The PDK used here is IHP SG13G2 with a modified .lib file: the timing, capacitance and power values were changed, while the .lef, .gds and wire RC files are unchanged. All results below are for the modified .lib, and differ from what the original PDK gives.

$ cat src/rtl/seg7_pattern_decoder.sv
// Decodes an active-low 7-segment pattern bus back to a BCD digit, with glitch filtering
// and a valid/ready output. Define SEG7DEC_ERRCNT_EN to add the saturating err_cnt port.
module seg7_pattern_decoder #(
  parameter int STABLE_CYCLES = 4,
  parameter bit ACCEPT_ALT7   = 1'b1
`ifdef SEG7DEC_ERRCNT_EN
  ,
  parameter int ERRCNT_W      = 8
`endif
) (
  input  logic       clk,
  input  logic       rst,
  input  logic [6:0] seg_in,
  output logic       dout_valid,
  input  logic       dout_ready,
  output logic [3:0] dout_bcd,
  output logic       dout_err
`ifdef SEG7DEC_ERRCNT_EN
  ,
  output logic [ERRCNT_W-1:0] err_cnt
`endif
);

  localparam int CW = $clog2(STABLE_CYCLES + 1);
  localparam logic [CW-1:0] CNT_LAST = CW'(STABLE_CYCLES - 1);
  localparam logic [6:0] BLANK = 7'h7F;

  typedef enum logic [1:0] {IDLE, SETTLE, EMIT} state_t;

  state_t        state, state_n;
  logic [6:0]    seg_q;
  logic [6:0]    cand, cand_n;
  logic [6:0]    last, last_n;
  logic [CW-1:0] cnt, cnt_n;
  logic          valid_n;
  logic [3:0]    bcd_n;
  logic          err_n;

  // Returns {err, bcd}; anything outside the digit table is an error.
  function automatic logic [4:0] decode(input logic [6:0] p);
    case (p)
      7'b1000000: decode = {1'b0, 4'd0};
      7'b1111001: decode = {1'b0, 4'd1};
      7'b0100100: decode = {1'b0, 4'd2};
      7'b0110000: decode = {1'b0, 4'd3};
      7'b0011001: decode = {1'b0, 4'd4};
      7'b0010010: decode = {1'b0, 4'd5};
      7'b0000010: decode = {1'b0, 4'd6};
      7'b1111000: decode = {1'b0, 4'd7};
      7'b0000000: decode = {1'b0, 4'd8};
      7'b0010000: decode = {1'b0, 4'd9};
      7'b1011000: decode = ACCEPT_ALT7 ? {1'b0, 4'd7} : {1'b1, 4'hF};
      default:    decode = {1'b1, 4'hF};
    endcase
  endfunction

  always_ff @(posedge clk) begin
    if (rst) begin
      state      <= IDLE;
      seg_q      <= BLANK;
      cand       <= BLANK;
      last       <= BLANK;
      cnt        <= '0;
      dout_valid <= 1'b0;
      dout_bcd   <= 4'd0;
      dout_err   <= 1'b0;
    end else begin
      state      <= state_n;
      seg_q      <= seg_in;
      cand       <= cand_n;
      last       <= last_n;
      cnt        <= cnt_n;
      dout_valid <= valid_n;
      dout_bcd   <= bcd_n;
      dout_err   <= err_n;
    end
  end

  // A pattern must repeat STABLE_CYCLES times in a row; any deviation restarts the run.
  always_comb begin
    state_n = state;
    cand_n  = cand;
    last_n  = last;
    cnt_n   = cnt;
    valid_n = dout_valid;
    bcd_n   = dout_bcd;
    err_n   = dout_err;
    case (state)
      IDLE: begin
        if (seg_q != last) begin
          cand_n  = seg_q;
          cnt_n   = CW'(1);
          state_n = SETTLE;
        end
      end
      SETTLE: begin
        if (seg_q != cand) begin
          cand_n = seg_q;
          cnt_n  = CW'(1);
        end else if (cnt == CNT_LAST) begin
          if (cand == BLANK) begin
            last_n  = cand;
            state_n = IDLE;
          end else begin
            {err_n, bcd_n} = decode(cand);
            valid_n        = 1'b1;
            state_n        = EMIT;
          end
        end else begin
          cnt_n = cnt + CW'(1);
        end
      end
      EMIT: begin
        if (dout_valid && dout_ready) begin
          valid_n = 1'b0;
          last_n  = cand;
          state_n = IDLE;
        end
      end
      default: state_n = IDLE;
    endcase
  end

`ifdef SEG7DEC_ERRCNT_EN
  logic err_inc;
  assign err_inc = (state == SETTLE) && (state_n == EMIT) && err_n;

  always_ff @(posedge clk) begin
    if (rst) begin
      err_cnt <= '0;
    end else if (err_inc && !(&err_cnt)) begin
      err_cnt <= err_cnt + ERRCNT_W'(1);
    end
  end
`endif

endmodule

$ cat config.mk
export PLATFORM = ihp-sg13g2
export DESIGN_NAME = seg7_pattern_decoder
export DESIGN_NICKNAME = d
export VERILOG_FILES = /design/src/rtl/seg7_pattern_decoder.sv
export SDC_FILE = /design/constraint.sdc
export NUM_CORES = 1
export LEC_CHECK = 0
export BUFFER_PORTS_ARGS = -buffer_cell sg13g2_buf_2
export CAP_MARGIN = 20
export CORE_UTILIZATION = 55
export DETAILED_ROUTE_END_ITERATION = 6
export GPL_TIMING_DRIVEN = 0
export LIB_FILES = /design/modified/sg13g2_stdcell_typ_1p20V_25C.lib
export PLACE_DENSITY = 0.81
export SLEW_MARGIN = 20
export SYNTH_ARGS = -nofsm -noshare
export SYNTH_HDL_FRONTEND = slang
export SYNTH_SLANG_ARGS = --single-unit
$ cat constraint.sdc
create_clock -name clk -period 4.6 [get_ports clk]
set_input_delay 0.46 -clock clk [delete_from_list [all_inputs] [get_ports clk]]
set_output_delay 0.46 -clock clk [all_outputs]
set_load 0.1 [all_outputs]
$ cat ihp-sg13g2_excerpts/config.mk
# From ihp-sg13g2/config.mk (excerpt)
# The design's config.mk overrides what is set with ?=.
export DONT_USE_CELLS += \
sg13g2_lgcp_1 \
sg13g2_sighold \
sg13g2_slgcp_1 \
sg13g2_dfrbp_2
export CORE_MARGIN ?= 17.5
export PLACE_DENSITY ?= 0.65
export MIN_ROUTING_LAYER    ?= Metal2
export MAX_ROUTING_LAYER    ?= Metal5
$ cat ihp-sg13g2_excerpts/tech.lef
# From ihp-sg13g2/lef/sg13g2_tech.lef (excerpt)
LAYER Metal1
  TYPE ROUTING ;
  DIRECTION HORIZONTAL ;
  PITCH 0.42 ;
  WIDTH 0.16 ;
END Metal1
LAYER Metal2
  TYPE ROUTING ;
  DIRECTION VERTICAL ;
  PITCH 0.48 ;
  WIDTH 0.20 ;
END Metal2
LAYER Metal3
  TYPE ROUTING ;
  DIRECTION HORIZONTAL ;
  PITCH 0.42 ;
  WIDTH 0.20 ;
END Metal3
LAYER Metal4
  TYPE ROUTING ;
  DIRECTION VERTICAL ;
  PITCH 0.48 ;
  WIDTH 0.20 ;
END Metal4
LAYER Metal5
  TYPE ROUTING ;
  DIRECTION HORIZONTAL ;
  PITCH 0.42 ;
  WIDTH 0.20 ;
END Metal5
# From ihp-sg13g2/lef/sg13g2_stdcell.lef (excerpt)
SITE CoreSite
  CLASS CORE ;
  SIZE 0.48 BY 3.78 ;
END CoreSite
$ cat ihp-sg13g2_excerpts/setRC.tcl
# From ihp-sg13g2/setRC.tcl (excerpt)
# Resistance in kohm and capacitance in pF, per um of wire. Final timing uses extracted values instead.
set_layer_rc -layer Metal2 -resistance 2.53519E-03 -capacitance 1.69121E-04
set_layer_rc -layer Metal3 -resistance 1.54329E-03 -capacitance 1.82832E-04
set_layer_rc -layer Metal4 -resistance 6.31424E-04 -capacitance 1.66454E-04
set_layer_rc -layer Metal5 -resistance 6.84051E-04 -capacitance 8.57431E-05
set_wire_rc -signal -resistance 2.07259E-03 -capacitance 1.73072E-04
set_wire_rc -clock -resistance 2.48603E-03 -capacitance 1.44812E-04
$ cat ihp-sg13g2_excerpts/modified/cells.lib
/* Modified .lib (not the original IHP SG13G2 values) */
/* An excerpt, not the whole library; the values are the modified ones that the flow read. Cells:
   for some kinds of gate, the type with the most instances after synthesis (run 1). Some cells of
   the worst setup path after layout (run 1) are included. Some of that path's arcs have their delay
   table, with only the index points near the path's slews and loads. The other tables are samples,
   cut to their first index points. Everything else is left out. */
/* /design/modified/sg13g2_stdcell_typ_1p20V_25C.lib (modified) */
library (sg13g2_stdcell_typ_1p20V_25C) {
  delay_model : table_lookup;
  capacitive_load_unit (1,pf);
  leakage_power_unit : "1pW";
  time_unit : "1ns";
  voltage_unit : "1V";
  input_threshold_pct_fall : 50;
  input_threshold_pct_rise : 50;
  nom_voltage : 1.2;
  output_threshold_pct_fall : 50;
  output_threshold_pct_rise : 50;
  slew_lower_threshold_pct_fall : 20;
  slew_lower_threshold_pct_rise : 20;
  slew_upper_threshold_pct_fall : 80;
  slew_upper_threshold_pct_rise : 80;
  power_lut_template (POWER_7x7ds1) {
    variable_1 : input_transition_time;
    variable_2 : total_output_net_capacitance;
  }
  lu_table_template (TIMING_DELAY_7x7ds1) {
    variable_1 : input_net_transition;
    variable_2 : total_output_net_capacitance;
  }
  power_lut_template (passive_POWER_7x1ds1) {
    variable_1 : input_transition_time;
  }
  cell (sg13g2_a21oi_1) {
    area : 9.072;
    cell_leakage_power : 66.3967;
    pin (Y) {
      direction : "output";
      function : "!((A1*A2)+B1)";
      max_capacitance : 0.3;
      timing () {
        related_pin : "A1";
        timing_sense : negative_unate;
        timing_type : combinational;
        cell_rise (TIMING_DELAY_7x7ds1) {
          index_1 ("0.0186, 0.0966");
          index_2 ("0.001, 0.0234");
          values ( \
            "0.0389355, 0.148323", \
            "0.0602977, 0.175264" \
          );
        }
      }
    }
    pin (A1) {
      direction : "input";
      capacitance : 0.00286322;
    }
    pin (A2) {
      direction : "input";
      capacitance : 0.00289702;
    }
    pin (B1) {
      direction : "input";
      capacitance : 0.00273438;
    }
  }
  cell (sg13g2_and4_1) {
    area : 14.5152;
    cell_leakage_power : 123.046;
    pin (X) {
      direction : "output";
      function : "(A*B*C*D)";
      max_capacitance : 0.3;
      timing () {
        related_pin : "A";
        timing_sense : positive_unate;
        timing_type : combinational;
        cell_rise (TIMING_DELAY_7x7ds1) {
          index_1 ("0.0186, 0.0966");
          index_2 ("0.001, 0.0234");
          values ( \
            "0.175226, 0.302841", \
            "0.221544, 0.350216" \
          );
        }
      }
    }
    pin (A) {
      direction : "input";
      capacitance : 0.0020617;
    }
    pin (B) {
      direction : "input";
      capacitance : 0.00217134;
    }
    pin (C) {
      direction : "input";
      capacitance : 0.00216734;
    }
    pin (D) {
      direction : "input";
      capacitance : 0.00217426;
    }
  }
  cell (sg13g2_buf_1) {
    area : 7.2576;
    cell_leakage_power : 43.0236;
    pin (X) {
      direction : "output";
      function : "A";
      max_capacitance : 0.3;
      timing () {
        related_pin : "A";
        timing_sense : positive_unate;
        timing_type : combinational;
        cell_rise (TIMING_DELAY_7x7ds1) {
          index_1 ("0.0186, 0.0966");
          index_2 ("0.039, 0.0648, 0.108");
          values ( \
            "0.177958, 0.258517, 0.393085", \
            "0.21602, 0.296453, 0.431227" \
          );
        }
      }
    }
    pin (A) {
      direction : "input";
      capacitance : 0.00237656;
    }
  }
  cell (sg13g2_dfrbpq_1) {
    area : 48.9888;
    cell_leakage_power : 209.312;
    pin (Q) {
      direction : "output";
      function : "IQ";
      max_capacitance : 0.3;
      timing () {
        related_pin : "CLK";
        timing_sense : non_unate;
        timing_type : rising_edge;
        cell_rise (TIMING_DELAY_7x7ds1) {
          index_1 ("0.0186, 0.0966");
          index_2 ("0.001, 0.0234, 0.039");
          values ( \
            "0.154749, 0.21934, 0.262223", \
            "0.191944, 0.257105, 0.300103" \
          );
        }
      }
    }
    pin (CLK) {
      direction : "input";
      capacitance : 0.00307434;
      internal_power () {
        rise_power (passive_POWER_7x1ds1) {
          index_1 ("0.0186, 0.0966");
          values ( \
            "0.00607574, 0.00586328" \
          );
        }
      }
    }
    pin (D) {
      direction : "input";
      capacitance : 0.00157578;
    }
    pin (RESET_B) {
      direction : "input";
      capacitance : 0.00564619;
    }
    ff (IQ,IQN) {
      clear : "RESET_B'";
      clocked_on : "CLK";
      next_state : "D";
    }
  }
  cell (sg13g2_inv_1) {
    area : 5.4432;
    cell_leakage_power : 25.8313;
    pin (Y) {
      direction : "output";
      function : "!(A)";
      max_capacitance : 0.3;
      timing () {
        related_pin : "A";
        timing_sense : negative_unate;
        timing_type : combinational;
        cell_rise (TIMING_DELAY_7x7ds1) {
          index_1 ("0.0186, 0.0966, 0.174");
          index_2 ("0.001, 0.0234, 0.039");
          values ( \
            "0.0222099, 0.0916887, 0.138388", \
            "0.0430201, 0.137569, 0.186129", \
            "0.053416, 0.173912, 0.228136" \
          );
        }
      }
    }
    pin (A) {
      direction : "input";
      capacitance : 0.00246601;
    }
  }
  cell (sg13g2_mux2_1) {
    area : 18.144;
    cell_leakage_power : 133.023;
    pin (X) {
      direction : "output";
      function : "(!S*A0)+(S*A1)";
      max_capacitance : 0.3;
      timing () {
        related_pin : "A0";
        timing_sense : positive_unate;
        timing_type : combinational;
        cell_rise (TIMING_DELAY_7x7ds1) {
          index_1 ("0.0186, 0.0966");
          index_2 ("0.001, 0.0234");
          values ( \
            "0.117421, 0.222382", \
            "0.170204, 0.27566" \
          );
        }
      }
      internal_power () {
        related_pin : "S";
        rise_power (POWER_7x7ds1) {
          index_1 ("0.0186, 0.0966");
          index_2 ("0.001, 0.0234");
          values ( \
            "0.00744295, 0.00775504", \
            "0.00736805, 0.00766432" \
          );
        }
      }
    }
    pin (A0) {
      direction : "input";
      capacitance : 0.00289177;
    }
    pin (A1) {
      direction : "input";
      capacitance : 0.00299999;
    }
    pin (S) {
      direction : "input";
      capacitance : 0.00525232;
    }
  }
  cell (sg13g2_nand2b_1) {
    area : 9.072;
    cell_leakage_power : 111.898;
    pin (Y) {
      direction : "output";
      function : "!(!A_N*B)";
      max_capacitance : 0.3;
    }
    pin (A_N) {
      direction : "input";
      capacitance : 0.00188343;
    }
    pin (B) {
      direction : "input";
      capacitance : 0.00254131;
    }
  }
  cell (sg13g2_nand4_1) {
    area : 10.8864;
    pin (Y) {
      direction : "output";
      function : "!(A*B*C*D)";
      max_capacitance : 0.3;
      timing () {
        related_pin : "A";
        timing_sense : negative_unate;
        timing_type : combinational;
        cell_fall (TIMING_DELAY_7x7ds1) {
          index_1 ("0.3294, 0.6408");
          index_2 ("0.001, 0.0234");
          values ( \
            "0.174168, 0.493441", \
            "0.226696, 0.623378" \
          );
        }
      }
    }
    pin (A) {
      direction : "input";
      capacitance : 0.00241167;
    }
    pin (B) {
      direction : "input";
      capacitance : 0.00252869;
    }
    pin (C) {
      direction : "input";
      capacitance : 0.00254442;
    }
    pin (D) {
      direction : "input";
      capacitance : 0.00251945;
    }
  }
  cell (sg13g2_nor3_1) {
    area : 9.072;
    cell_leakage_power : 52.2963;
    pin (Y) {
      direction : "output";
      function : "!(A+B+C)";
      max_capacitance : 0.3;
    }
    pin (A) {
      direction : "input";
      capacitance : 0.00295076;
    }
    pin (B) {
      direction : "input";
      capacitance : 0.00296181;
    }
    pin (C) {
      direction : "input";
      capacitance : 0.00284078;
    }
  }
  cell (sg13g2_nor4_2) {
    area : 21.7728;
    pin (Y) {
      direction : "output";
      function : "!(A+B+C+D)";
      max_capacitance : 0.6;
      timing () {
        related_pin : "B";
        timing_sense : negative_unate;
        timing_type : combinational;
        cell_rise (TIMING_DELAY_7x7ds1) {
          index_1 ("0.0186, 0.0966, 0.174");
          index_2 ("0.001, 0.0468, 0.078");
          values ( \
            "0.134067, 0.480323, 0.712811", \
            "0.166033, 0.513964, 0.746917", \
            "0.186838, 0.540719, 0.774164" \
          );
        }
      }
    }
    pin (A) {
      direction : "input";
      capacitance : 0.0056437;
    }
    pin (B) {
      direction : "input";
      capacitance : 0.00560282;
    }
    pin (C) {
      direction : "input";
      capacitance : 0.00555862;
    }
    pin (D) {
      direction : "input";
      capacitance : 0.00542329;
    }
  }
  cell (sg13g2_o21ai_1) {
    area : 9.072;
    cell_leakage_power : 62.0536;
    pin (Y) {
      direction : "output";
      function : "!((A1+A2)*B1)";
      max_capacitance : 0.3;
      timing () {
        related_pin : "A2";
        timing_sense : negative_unate;
        timing_type : combinational;
        cell_rise (TIMING_DELAY_7x7ds1) {
          index_1 ("0.0186, 0.0966, 0.174");
          index_2 ("0.001, 0.0234, 0.039");
          values ( \
            "0.0877257, 0.324546, 0.485604", \
            "0.131846, 0.377988, 0.539574", \
            "0.162813, 0.430193, 0.592436" \
          );
        }
      }
    }
    pin (A1) {
      direction : "input";
      capacitance : 0.00306811;
    }
    pin (A2) {
      direction : "input";
      capacitance : 0.00303995;
    }
    pin (B1) {
      direction : "input";
      capacitance : 0.00292076;
    }
  }
  cell (sg13g2_or2_1) {
    area : 9.072;
    cell_leakage_power : 55.1496;
    pin (X) {
      direction : "output";
      function : "(A+B)";
      max_capacitance : 0.3;
      timing () {
        related_pin : "B";
        timing_sense : positive_unate;
        timing_type : combinational;
        cell_fall (TIMING_DELAY_7x7ds1) {
          index_1 ("0.0186, 0.0966, 0.174, 0.3294");
          index_2 ("0.001, 0.0234");
          values ( \
            "0.089457, 0.156827", \
            "0.122696, 0.190966", \
            "0.146271, 0.216116", \
            "0.18066, 0.253646" \
          );
        }
      }
      internal_power () {
        related_pin : "B";
        rise_power (POWER_7x7ds1) {
          index_1 ("0.0186, 0.0966");
          index_2 ("0.001, 0.0234");
          values ( \
            "0.0053818, 0.00580125", \
            "0.0051095, 0.0054365" \
          );
        }
      }
    }
    pin (A) {
      direction : "input";
      capacitance : 0.00234531;
    }
    pin (B) {
      direction : "input";
      capacitance : 0.00218226;
    }
  }
  cell (sg13g2_tiehi) {
    area : 7.2576;
    cell_leakage_power : 30.775;
    pin (L_HI) {
      direction : "output";
      function : "1";
    }
  }
  cell (sg13g2_xor2_1) {
    area : 14.5152;
    cell_leakage_power : 129.372;
    pin (X) {
      direction : "output";
      function : "(A^B)";
      max_capacitance : 0.3;
      timing () {
        related_pin : "A";
        timing_sense : non_unate;
        timing_type : combinational;
        cell_fall (TIMING_DELAY_7x7ds1) {
          index_1 ("0.174, 0.3294");
          index_2 ("0.001, 0.0234");
          values ( \
            "0.0941748, 0.212842", \
            "0.121175, 0.267244" \
          );
        }
      }
    }
    pin (A) {
      direction : "input";
      capacitance : 0.00637725;
    }
    pin (B) {
      direction : "input";
      capacitance : 0.00570053;
    }
  }
}
# results with the modified .lib
After elaboration in Yosys (flattened, before gate mapping):

Cells that the tools add are included.

* flip-flop bits (word level): 32
* output and inout port bits: 6
* input port bits: 10

* reduce and logical (&&, ||, !) cells: 12
* add/subtract/negate cells: 1
* bitwise logic cells: 2
* multiplexer cells: 24
* equality and inequality tests: 24

Operators with widths (number)
* $pmux 5 s10: 1
* $mux 7: 6
* $eq 7x7->1 const B: 5
* $pmux 7 s2: 2
* $eq 7x5->1 const B: 3
* $eq 7x6->1 const B: 2
* $ne 2x2->1 const B: 7
* $ne 7x7->1: 2
* $mux 2: 5
* $reduce_and 5->1: 2
* $mux 3: 3
* $reduce_and 4->1: 2
* $eq 7x2->1 const B: 1
* $logic_not 7->1: 1
* $pmux 2 s3: 1
* $pmux 3 s2: 1
* $reduce_and 3->1: 2
* $mux 1: 4
* $reduce_bool 2->1: 2
* $add 3x1->3 const B: 1
* $eq 3x2->1 const B: 1
* $ne 3x3->1 const B: 1
* $eq 2x1->1 const B: 1
* $eq 2x2->1 const B: 1
* 5 further kinds: 6

Depth between registers and ports, before layout:

Gate-level depths: netlist (run 1).

* depth in word-level cells: 5
* depth in mapped cells: 7

Worst setup path after synthesis (run 1):

Ideal clock, no wire load.

* path kind: register to register
* start: register cand[2]
* end: register last[2]
* required time: 4474 ps
* arrival time: 1346 ps
* path slack: 3128 ps
* buffers on the path: 2
* clock period less this slack: 1472 ps
* cell stages (with the launch flop): 8
* cell sequence: dfrbpq_1 -> buf_16 -> xor2_1 -> nor4_2 -> nand4_1 -> a22oi_1 -> buf_8 -> mux2_1

* longest elaborated chain between the ends: 4
* elaborated cells between the ends (all ways): 10
* classes of those cells: 4 x eq/ne; 5 x mux; 1 x reduce/logical

Ends and longest elaborated chain
* start: declaration: RTL line 32 `logic [6:0] cand, cand_n;`
* start signal: assignment: RTL line 70 `cand <= cand_n;`
* parallel branches: the longest is 4 deep, another holds $eq 7x7->1
* end signal: assignment: RTL line 71 `last <= last_n;`
* end: declaration: RTL line 33 `logic [6:0] last, last_n;`

Parallel ways; which one is timed is not known. The select of a mux whose other input is x is not followed.
A chain may end at the register's enable or synchronous reset.

Worst setup path after layout (run 1):

* start: register cand[2]
* end: register dout_err

* longest elaborated chain between the ends: 3
* elaborated cells between the ends (all ways): 18
* classes of those cells: 12 x eq/ne; 1 x mux; 2 x bitwise; 3 x reduce/logical

Ends and longest elaborated chain
* $eq 7x7->1 (tied with other cells): RTL line 41 `case (p)`
* $reduce_or 2->1 (no source line) / $not 1->1 (equally long branches)
* $pmux 5 s10 / $reduce_and 4->1 (equally long branches)
* end signal: assignment: RTL line 75 `dout_err <= err_n;`
* end: declaration: RTL line 17 `output logic dout_err`

Several ways; a longest one is shown, not always the timed one.

Use of the excerpt's cells after synthesis (run 1):

Cells by type
* dfrbpq_1: number 32, total area 1567.6 sq um
* or2_1: number 32, total area 290.3 sq um
* mux2_1: number 14, total area 254.0 sq um
* xor2_1: number 14, total area 203.2 sq um
* buf_1: number 9, total area 65.3 sq um
* inv_1: number 8, total area 43.5 sq um
* a21oi_1: number 7, total area 63.5 sq um
* nand2b_1: number 7, total area 63.5 sq um
* nor3_1: number 7, total area 63.5 sq um
* o21ai_1: number 7, total area 63.5 sq um
* nand4_1: number 4, total area 43.5 sq um
* and4_1: number 3, total area 43.5 sq um
* nor4_2: number 2, total area 43.5 sq um
* tiehi: number 1, total area 7.3 sq um
* types not in the excerpt (19): number 52, total area 607.8 sq um
* total: number 199, total area 3423.7 sq um

Cell delays on the worst setup path of the routed design (run 1):

With extracted wires. A load is pins plus wire; the timer also models wire resistance, so a delay can differ from the table's value at that load.

* path kind: register to register
* clock arrival at the launching flip-flop: 0.2593 ns

Arc by arc
* dfrbpq_1: arc CLK -> Q, edges rise -> rise, wire delay to the input 0.0000 ns, slew at the input 0.0446 ns, output load 0.0186 pF, cell delay 0.2179 ns
* buf_16: arc A -> X, edges rise -> rise, wire delay to the input 0.0001 ns, slew at the input 0.0822 ns, output load 0.0191 pF, cell delay 0.1011 ns
* buf_1: arc A -> X, edges rise -> rise, wire delay to the input 0.0001 ns, slew at the input 0.0244 ns, output load 0.0517 pF, cell delay 0.2200 ns
* xor2_1: arc A -> X, edges rise -> fall, wire delay to the input 0.0003 ns, slew at the input 0.2410 ns, output load 0.0073 pF, cell delay 0.1423 ns
* nor4_2: arc B -> Y, edges fall -> rise, wire delay to the input 0.0001 ns, slew at the input 0.0868 ns, output load 0.0315 pF, cell delay 0.3932 ns
* nand4_1: arc A -> Y, edges rise -> fall, wire delay to the input 0.0011 ns, slew at the input 0.3937 ns, output load 0.0041 pF, cell delay 0.2312 ns
* buf_2: arc A -> X, edges fall -> fall, wire delay to the input 0.0000 ns, slew at the input 0.1851 ns, output load 0.0172 pF, cell delay 0.1641 ns
* buf_1: arc A -> X, edges fall -> fall, wire delay to the input 0.0002 ns, slew at the input 0.0484 ns, output load 0.0325 pF, cell delay 0.1580 ns
* or2_1: arc B -> X, edges fall -> fall, wire delay to the input 0.0003 ns, slew at the input 0.1189 ns, output load 0.0033 pF, cell delay 0.1366 ns
* o21ai_1: arc A2 -> Y, edges fall -> rise, wire delay to the input 0.0000 ns, slew at the input 0.0319 ns, output load 0.0034 pF, cell delay 0.1205 ns

* arrival time: 2.1465 ns
* required time: 4.7176 ns
* path slack: 2.5710 ns

# results with the modified .lib
==> results of run 1 <==
-- area by class of cell --
cell class / count / area share
flip-flops and latches: 32 / 0.392
plain buffers: 14 / 0.0453
clock buffers: 9 / 0.0326
inverters: 8 / 0.0109
multi-input cells: 144 / 0.406
repair buffers: 27 / 0.0558
tie cells: 32 / 0.0580
-- power by group through the flow --
| stage | registers [W] | logic, W | clock network, W |
|---|---|---|---|
| final | 0.000206 | 0.0000486 | 0.000115 |
| after detailed placement | 0.000208 | 0.0000477 | 0 |
| after global placement | 0.000208 | 0.0000445 | 0 |
| after CTS | 0.000206 | 0.0000478 | 0.000118 |
| after floorplan | 0.000207 | 0.0000358 | 0 |
| after global routing | 0.000207 | 0.0000541 | 0.000131 |
-- critical path, stage by stage, from the launching register on --
cell,delay [ns]
dfrbpq_1,0.22
buf_16,0.10
buf_1,0.22
xor2_1,0.14
nor4_2,0.39
nand4_1,0.23
buf_2,0.16
buf_1,0.16
or2_1,0.14
o21ai_1,0.12
-- per-stage QoR --
stage | area [sq um] | total power, W | hold WS (ns) | instances | util
2_1_floorplan | 3650 | 0.000243 | 0.279 | 230 | -
3_3_place_gp | 3780 | 0.000253 | 0.284 | 245 | 0.640
3_5_place_dp | 3870 | 0.000256 | 0.288 | 257 | 0.655
4_1_cts | 4000 | 0.000372 | 0.300 | 266 | 0.677
5_1_grt | 4000 | 0.000391 | 0.319 | 266 | 0.677
6_report | 4000 | 0.000369 | 0.295 | 266 | 0.677
-- flip-flops by register name, summed over array words and instances, names as in the netlist --
name        flops
cand            7
last            7
seg_q           7
dout_bcd        4
cnt             3
state           2
dout_err        1
dout_valid      1
-- cells by family after synthesis --
| logic type | Yosys count |
|---|---|
| AO/OA/AOI/OAI | 23 |
| XOR/XNOR | 15 |
| buffers and inverters | 22 |
| flip-flops | 32 |
| multiplexers | 15 |
| other | 1 |
| AND/OR/NAND/NOR | 91 |
-- layer usage --
metal | track usage | up-vias
Metal3 | 0.105 | 38
Metal4 | 0 | 0
Metal5 | 0 | -
Metal2 | 0.175 | 650
Metal1 | - | 814
-- final timing paths --
path	start	endpoint	slack [ns]	depth (start not counted)
setup reg to reg	cand[2]	dout_err	2.57	9
hold / removal	dout_bcd[0]	dout_bcd[0]	0.29	2
setup / recovery	cand[2]	dout_err	2.57	9
hold reg to reg	dout_bcd[0]	dout_bcd[0]	0.29	2
-- cell usage after synthesis --
| master | n | share of area |
|---|---|---|
| or3_1 | 1 | 0.0037 |
| nor4_2 | 2 | 0.013 |
| nor2b_1 | 6 | 0.016 |
| mux2_2 | 1 | 0.0058 |
| or2_1 | 32 | 0.085 |
| buf_16 | 1 | 0.013 |
| nand4_1 | 4 | 0.013 |
| xnor2_1 | 1 | 0.0042 |
| a221oi_1 | 6 | 0.025 |
| and3_1 | 1 | 0.0037 |
| tiehi | 1 | 0.0021 |
| a22oi_1 | 1 | 0.0032 |
| nand3_1 | 5 | 0.013 |
| mux2_1 | 14 | 0.074 |
| dfrbpq_1 | 32 | 0.46 |
| a21oi_1 | 7 | 0.019 |
| xor2_1 | 14 | 0.059 |
| nand3b_1 | 3 | 0.011 |
| buf_1 | 9 | 0.019 |
| nor3_1 | 7 | 0.019 |
| nor2_1 | 5 | 0.011 |
| and4_1 | 3 | 0.013 |
| and2_1 | 2 | 0.0053 |
| buf_8 | 2 | 0.014 |
| nand2_1 | 7 | 0.015 |
| inv_1 | 8 | 0.013 |
| buf_4 | 1 | 0.0042 |
| or2_2 | 1 | 0.0032 |
| nor4_1 | 5 | 0.016 |
| o21ai_1 | 7 | 0.019 |
| nand2b_1 | 7 | 0.019 |
| buf_2 | 1 | 0.0026 |
| a21o_1 | 2 | 0.0074 |
==> impl_metrics.json, run 1 <==
{
  "fin_crit_ns": 2.03,
  "yosysUniqueCellTypes": 33,
  "synth_comb_area_leader": "simple AND/OR/NAND/NOR gates",
  "yosysWarningCount": 1,
  "chipHeight_um": 114,
  "drtIter0Drc": 74,
  "fin_skew_ns": 0.00694,
  "grt_max_degree": 9,
  "synth-compound-area-share": 0.0731,
  "metal4_wirelength_um": 139,
  "tightestPinTransition_ns": 0.394,
  "grt_pass1_wl_um": 9240,
  "p_leak_nw": 73.6,
  "grt_pass1_vias": 1549,
  "syn2layout_area_growth_pct": 16.9,
  "wl_um": 5690,
  "setup_viol": 0,
  "fill_cells": 289,
  "multi_input_area_sq_um": 1620,
  "tns_ns": 0,
  "rsz0062_at_grt": "no",
  "syn_inst": 199,
  "cp.arrival_ns": 2.15,
  "portBuffers": 15,
  "synth_seq_cells": 32,
  "fmax_ghz": 0.493,
  "postSynthAreaPerCell_sq_um": 17.2,
  "cts_sinks": 32,
  "drc": 0,
  "slew_headroom": 0.843,
  "vdd_drop_max_uv": 732,
  "cts_resized": 0,
  "antenna_cells": 0,
  "final_nets": 278,
  "power.switching_w": 0.000103,
  "ant_nets": 0,
  "cts_root_buffer": "buf_4",
  "min_period_over_period": 0.441,
  "cts_setup_buffers": 0,
  "num_rows": 20,
  "route.layer.metal2.wl_um": 3080,
  "layout_common_cells": "32 x or2_1, 32 x dfrbpq_1, 32 x tiehi, 21 x buf_1, 16 x buf_2",
  "power_frac_clock": 0.310,
  "report.final.slew_viol_count": 0,
  "viasPerCell": 5.65,
  "comb_power_share": 0.132,
  "synth_xor_area_frac": 0.0636,
  "synth_area_sq_um": 3420,
  "overflow": 0,
  "synth-seq-area-share": 0.458,
  "top_layer": "Metal4",
  "dr_wl_metal3_um": 2460,
  "hold_path.class": "flop to flop",
  "initial_utilization": 0.579,
  "p_sw_frac": 0.278,
  "nWellTaps": 0,
  "h-tree-depth": 3,
  "dieWidth_um": 114,
  "top_level_ports": 16,
  "cts_made_buffers": 9,
  "hold_viol": 0,
  "ctsHoldBuffers": 0,
  "synthMuxAreaShare": 0.0800,
  "crit_fanout": 8,
  "p_int_w": 0.000266,
  "core_area_sq_um": 5910,
  "cts_buffer_depth": 2,
  "run_status": "complete, no violations",
  "crit_path_end_kind": "flop",
  "startpoint_type": "flop",
  "register_area_sq_um": 1570,
  "drv_fanout": 0,
  "cts.clk_slew.worst_paths_ns": 0.04,
  "post-dp-hpwl_um": 4380,
  "cts_tree": "done",
  "dieArea_sq_um": 13000,
  "place.gp.congestion": 0.459,
  "worst_slack_ns": 2.57,
  "grt.total_usage": 0.0679,
  "vias": 1502,
  "dp_slack_ns": 2.59,
  "crit_required_ns": 4.72,
  "drive_gt1_frac": 0.124,
  "seqPwrFrac": 0.558,
  "yosys.area_share.simple": 0.258,
  "antenna_found_initial": 0,
  "powerDensity_nw_per_um2": 92.2,
  "insertion_delay_ns": 0.26,
  "maxCapViolCount": 0,
  "wire_per_inst_um": 21.4,
  "dr.pass1.iters": 4,
  "critPathKind": "flop to flop"
}
(Power assumes the default switching activity.)
==> inputs of run 2 (changes only) <==
--- a/config.mk
+++ b/config.mk
@@ -5,13 +5,14 @@
 export SDC_FILE = /design/constraint.sdc
 export NUM_CORES = 1
 export LEC_CHECK = 0
+export ABC_AREA = 1
 export BUFFER_PORTS_ARGS = -buffer_cell sg13g2_buf_2
 export CAP_MARGIN = 20
-export CORE_UTILIZATION = 55
+export CORE_UTILIZATION = 53
 export DETAILED_ROUTE_END_ITERATION = 6
 export GPL_TIMING_DRIVEN = 0
 export LIB_FILES = /design/modified/sg13g2_stdcell_typ_1p20V_25C.lib
-export PLACE_DENSITY = 0.81
+export PLACE_DENSITY = 0.82
 export SLEW_MARGIN = 20
 export SYNTH_ARGS = -nofsm -noshare
 export SYNTH_HDL_FRONTEND = slang
==> constraint.sdc (replaced) <==
create_clock -name clk -period 1.8 [get_ports clk]
set_input_delay 0.18 -clock clk [delete_from_list [all_inputs] [get_ports clk]]
set_output_delay 0.18 -clock clk [all_outputs]
set_load 0.1 [all_outputs]
# results with the modified .lib
==> run 2 against run 1 <==
Effect of this change: maximum frequency increased by 26%; critical path depth is 1 lower; non-clock buffer count fell by 20; sequential power grew to 2.7 times the previous value; critical path type unchanged; power increased to 2.7 times the previous value; first-iteration DRC count is 42% higher; via count rose by 7.3%; combinational power grew to 3.4 times the previous value; worst hold slack lost 0.18 ns.
==> impl_metrics.json, run 2 <==
{
  "yosysUniqueCellTypes": 25,
  "r2r_end": "cand[0]",
  "hold_path_end": "seg_q[5]",
  "drive_gt1_frac": 0.0977,
  "wire_per_inst_um": 17.8,
  "cts_resized": 0,
  "postSynthAreaPerCell_sq_um": 13.4,
  "dr.pass1.iters": 4,
  "metal4_wirelength_um": 291,
  "initial_utilization": 0.560,
  "cts_root_buffer": "buf_4",
  "hold_path.class": "primary input to flop",
  "r2r_cells": 8,
  "synth-seq-area-share": 0.468,
  "maxCapViolCount": 0,
  "yosys-top-cells-area": "dfrbpq_1 47%, a21oi_1 13%, inv_1 8.1%",
  "layout_commonest_cell": "inv_1",
  "min_period_over_period": 0.895,
  "chipHeight_um": 115,
  "powerDensity_nw_per_um2": 261,
  "crit_chain": "xnor2_1, nand3_1, nor3_2, nor2_2, buf_4, buf_1, nor2_1, nand2b_1",
  "ant_nets": 0,
  "slowest_stage": "dfrbpq_1",
  "vdd_drop_max_uv": 3140,
  "grt_pass1_wl_um": 9350,
  "synth_ff_type": "dfrbpq_1",
  "r2r_setup_slack_ns": 0.19,
  "drtIter0Drc": 105,
  "antenna_cells": 0,
  "layout_common_cells": "50 x inv_1, 47 x a21oi_1, 34 x nand2_1, 32 x dfrbpq_1, 32 x tiehi",
  "vias": 1612,
  "yosysMostFrequentCell": "inv_1",
  "fmax_ghz": 0.621,
  "report.final.slew_viol_count": 0,
  "run_status": "complete, no violations",
  "setup_viol": 0,
  "h-tree-depth": 3,
  "cts_tree": "done",
  "p_leak_nw": 77.3,
  "cp.arrival_ns": 1.75,
  "route.layer.metal2.wl_um": 3070,
  "post-dp-hpwl_um": 4190,
  "wl_um": 5450,
  "cpLargestDelayFamily": "simple AND/OR/NAND/NOR gates",
  "grt.total_usage": 0.0654,
  "ctsHoldBuffers": 0,
  "cts_setup_buffers": 0,
  "slew_headroom": 0.888,
  "dieArea_sq_um": 13100,
  "portBuffers": 14,
  "synth_area_sq_um": 3350,
  "cts_sinks": 32,
  "dr_wl_metal3_um": 2090,
  "r2r-start": "cand[4]",
  "whs_path_depth": 2,
  "insertion_delay_ns": 0.26,
  "grt_max_degree": 9,
  "hold_viol": 0,
  "crit_fanout": 8,
  "top_layer": "Metal4",
  "fin_crit_ns": 1.61,
  "worst-path-buf-inv": 2,
  "critPathMaxStageDelay_ns": 0.24,
  "final_nets": 319,
  "num_rows": 20,
  "drc": 0,
  "synth_top_cell_by_area": "dfrbpq_1",
  "overflow": 0,
  "synth_top_cell_area_share": 0.468,
  "fin_skew_ns": 0.00624,
  "yosysWarningCount": 1,
  "synth_seq_cells": 32,
  "dieWidth_um": 115,
  "critPathKind": "flop to flop",
  "place.gp.congestion": 0.454,
  "hp-start": "seg_in[5]",
  "hold_slack_ns": 0.111,
  "startpoint_type": "flop",
  "antenna_found_initial": 0,
  "cts_buffer_depth": 2,
  "tightestPinTransition_ns": 0.282,
  "core_area_sq_um": 5990,
  "reg_top3": "cand: 7 flops, last: 7 flops, seg_q: 7 flops",
  "viasPerCell": 5.25,
  "synth_commonest_cells": "50 x inv_1, 47 x a21oi_1, 34 x nand2_1",
  "cts_made_buffers": 9,
  "syn2layout_area_growth_pct": 15.0,
  "crit_path_end_kind": "flop",
  "crit_required_ns": 1.94,
  "syn_inst": 250,
  "grt_pass1_vias": 1594,
  "top_level_ports": 16,
  "cts.clk_slew.worst_paths_ns": 0.05,
  "rsz0062_at_grt": "no",
  "tns_ns": 0,
  "nWellTaps": 0,
  "drv_fanout": 0
}
run 2: cell count changes after synthesis, sizes merged, moves of 5 or more:
cell	before	now
xor2	14	5
a221oi	6	0
o21ai	7	1
mux2	15	0
xnor2	1	6
nand2	7	35
or2	33	1
buf	14	4
nand2b	7	16
inv	8	50
nor4	7	0
nor2	5	24
a21oi	7	48
nand3	5	10
run 2: kinds of logic (layout without fill, tap and decap cells):
logic type	after synthesis	in the layout	share of synthesized area
compound gates	52	52	0.144
xor+xnor	11	11	0.0476
buf+inv	54	80	0.0920
flops	32	32	0.468
other cells	1	32	0.00216
simple gates	100	100	0.247
run 2: area by class of cell:
cell class | instances | area [sq um]
fillers | 333 | 2130
flip-flops and latches | 32 | 1570
multi-input cells | 163 | 1470
inverters | 50 | 272
tie cells | 32 | 232
repair buffers | 17 | 149
clock buffers | 9 | 131
plain buffers | 4 | 36.3
run 2: how the worst max path moves through the flow:
stage	cells after the start	slack (ns)	to	from
finish	8	0.19	cand[0]	cand[4]
global placement	7	0.35	dout_bcd[1]	cand[6]
global route	8	0.03	cand[6]	cand[4]
detailed placement	8	0.23	cand[0]	cand[4]
floorplan	6	0.46	dout_err	dout_valid
CTS	8	0.21	cand[0]	cand[4]
run 2: report_power, final:
group / switching [W] / internal [W]
registers: 0.0000257 / 0.000525
clock network: 0.000171 / 0.000117
logic: 0.000113 / 0.0000533
run 2: through the flow:
step	worst slack (ns)	std cells	util	power (W)	area [sq um]
6_report	0.190	307	0.644	0.00100	3860
5_1_grt	0.0300	307	0.644	0.00107	3860
4_1_cts	0.209	307	0.644	0.00101	3860
3_5_place_dp	0.228	298	0.622	0.000720	3730
3_3_place_gp	0.353	295	0.619	0.000713	3710
2_1_floorplan	0.459	281	-	0.000676	3580
run 2: layer usage:
layer,global-route usage,up-vias
Metal5,0,-
Metal1,-,892
Metal2,0.183,653
Metal3,0.0903,67
Metal4,0,0
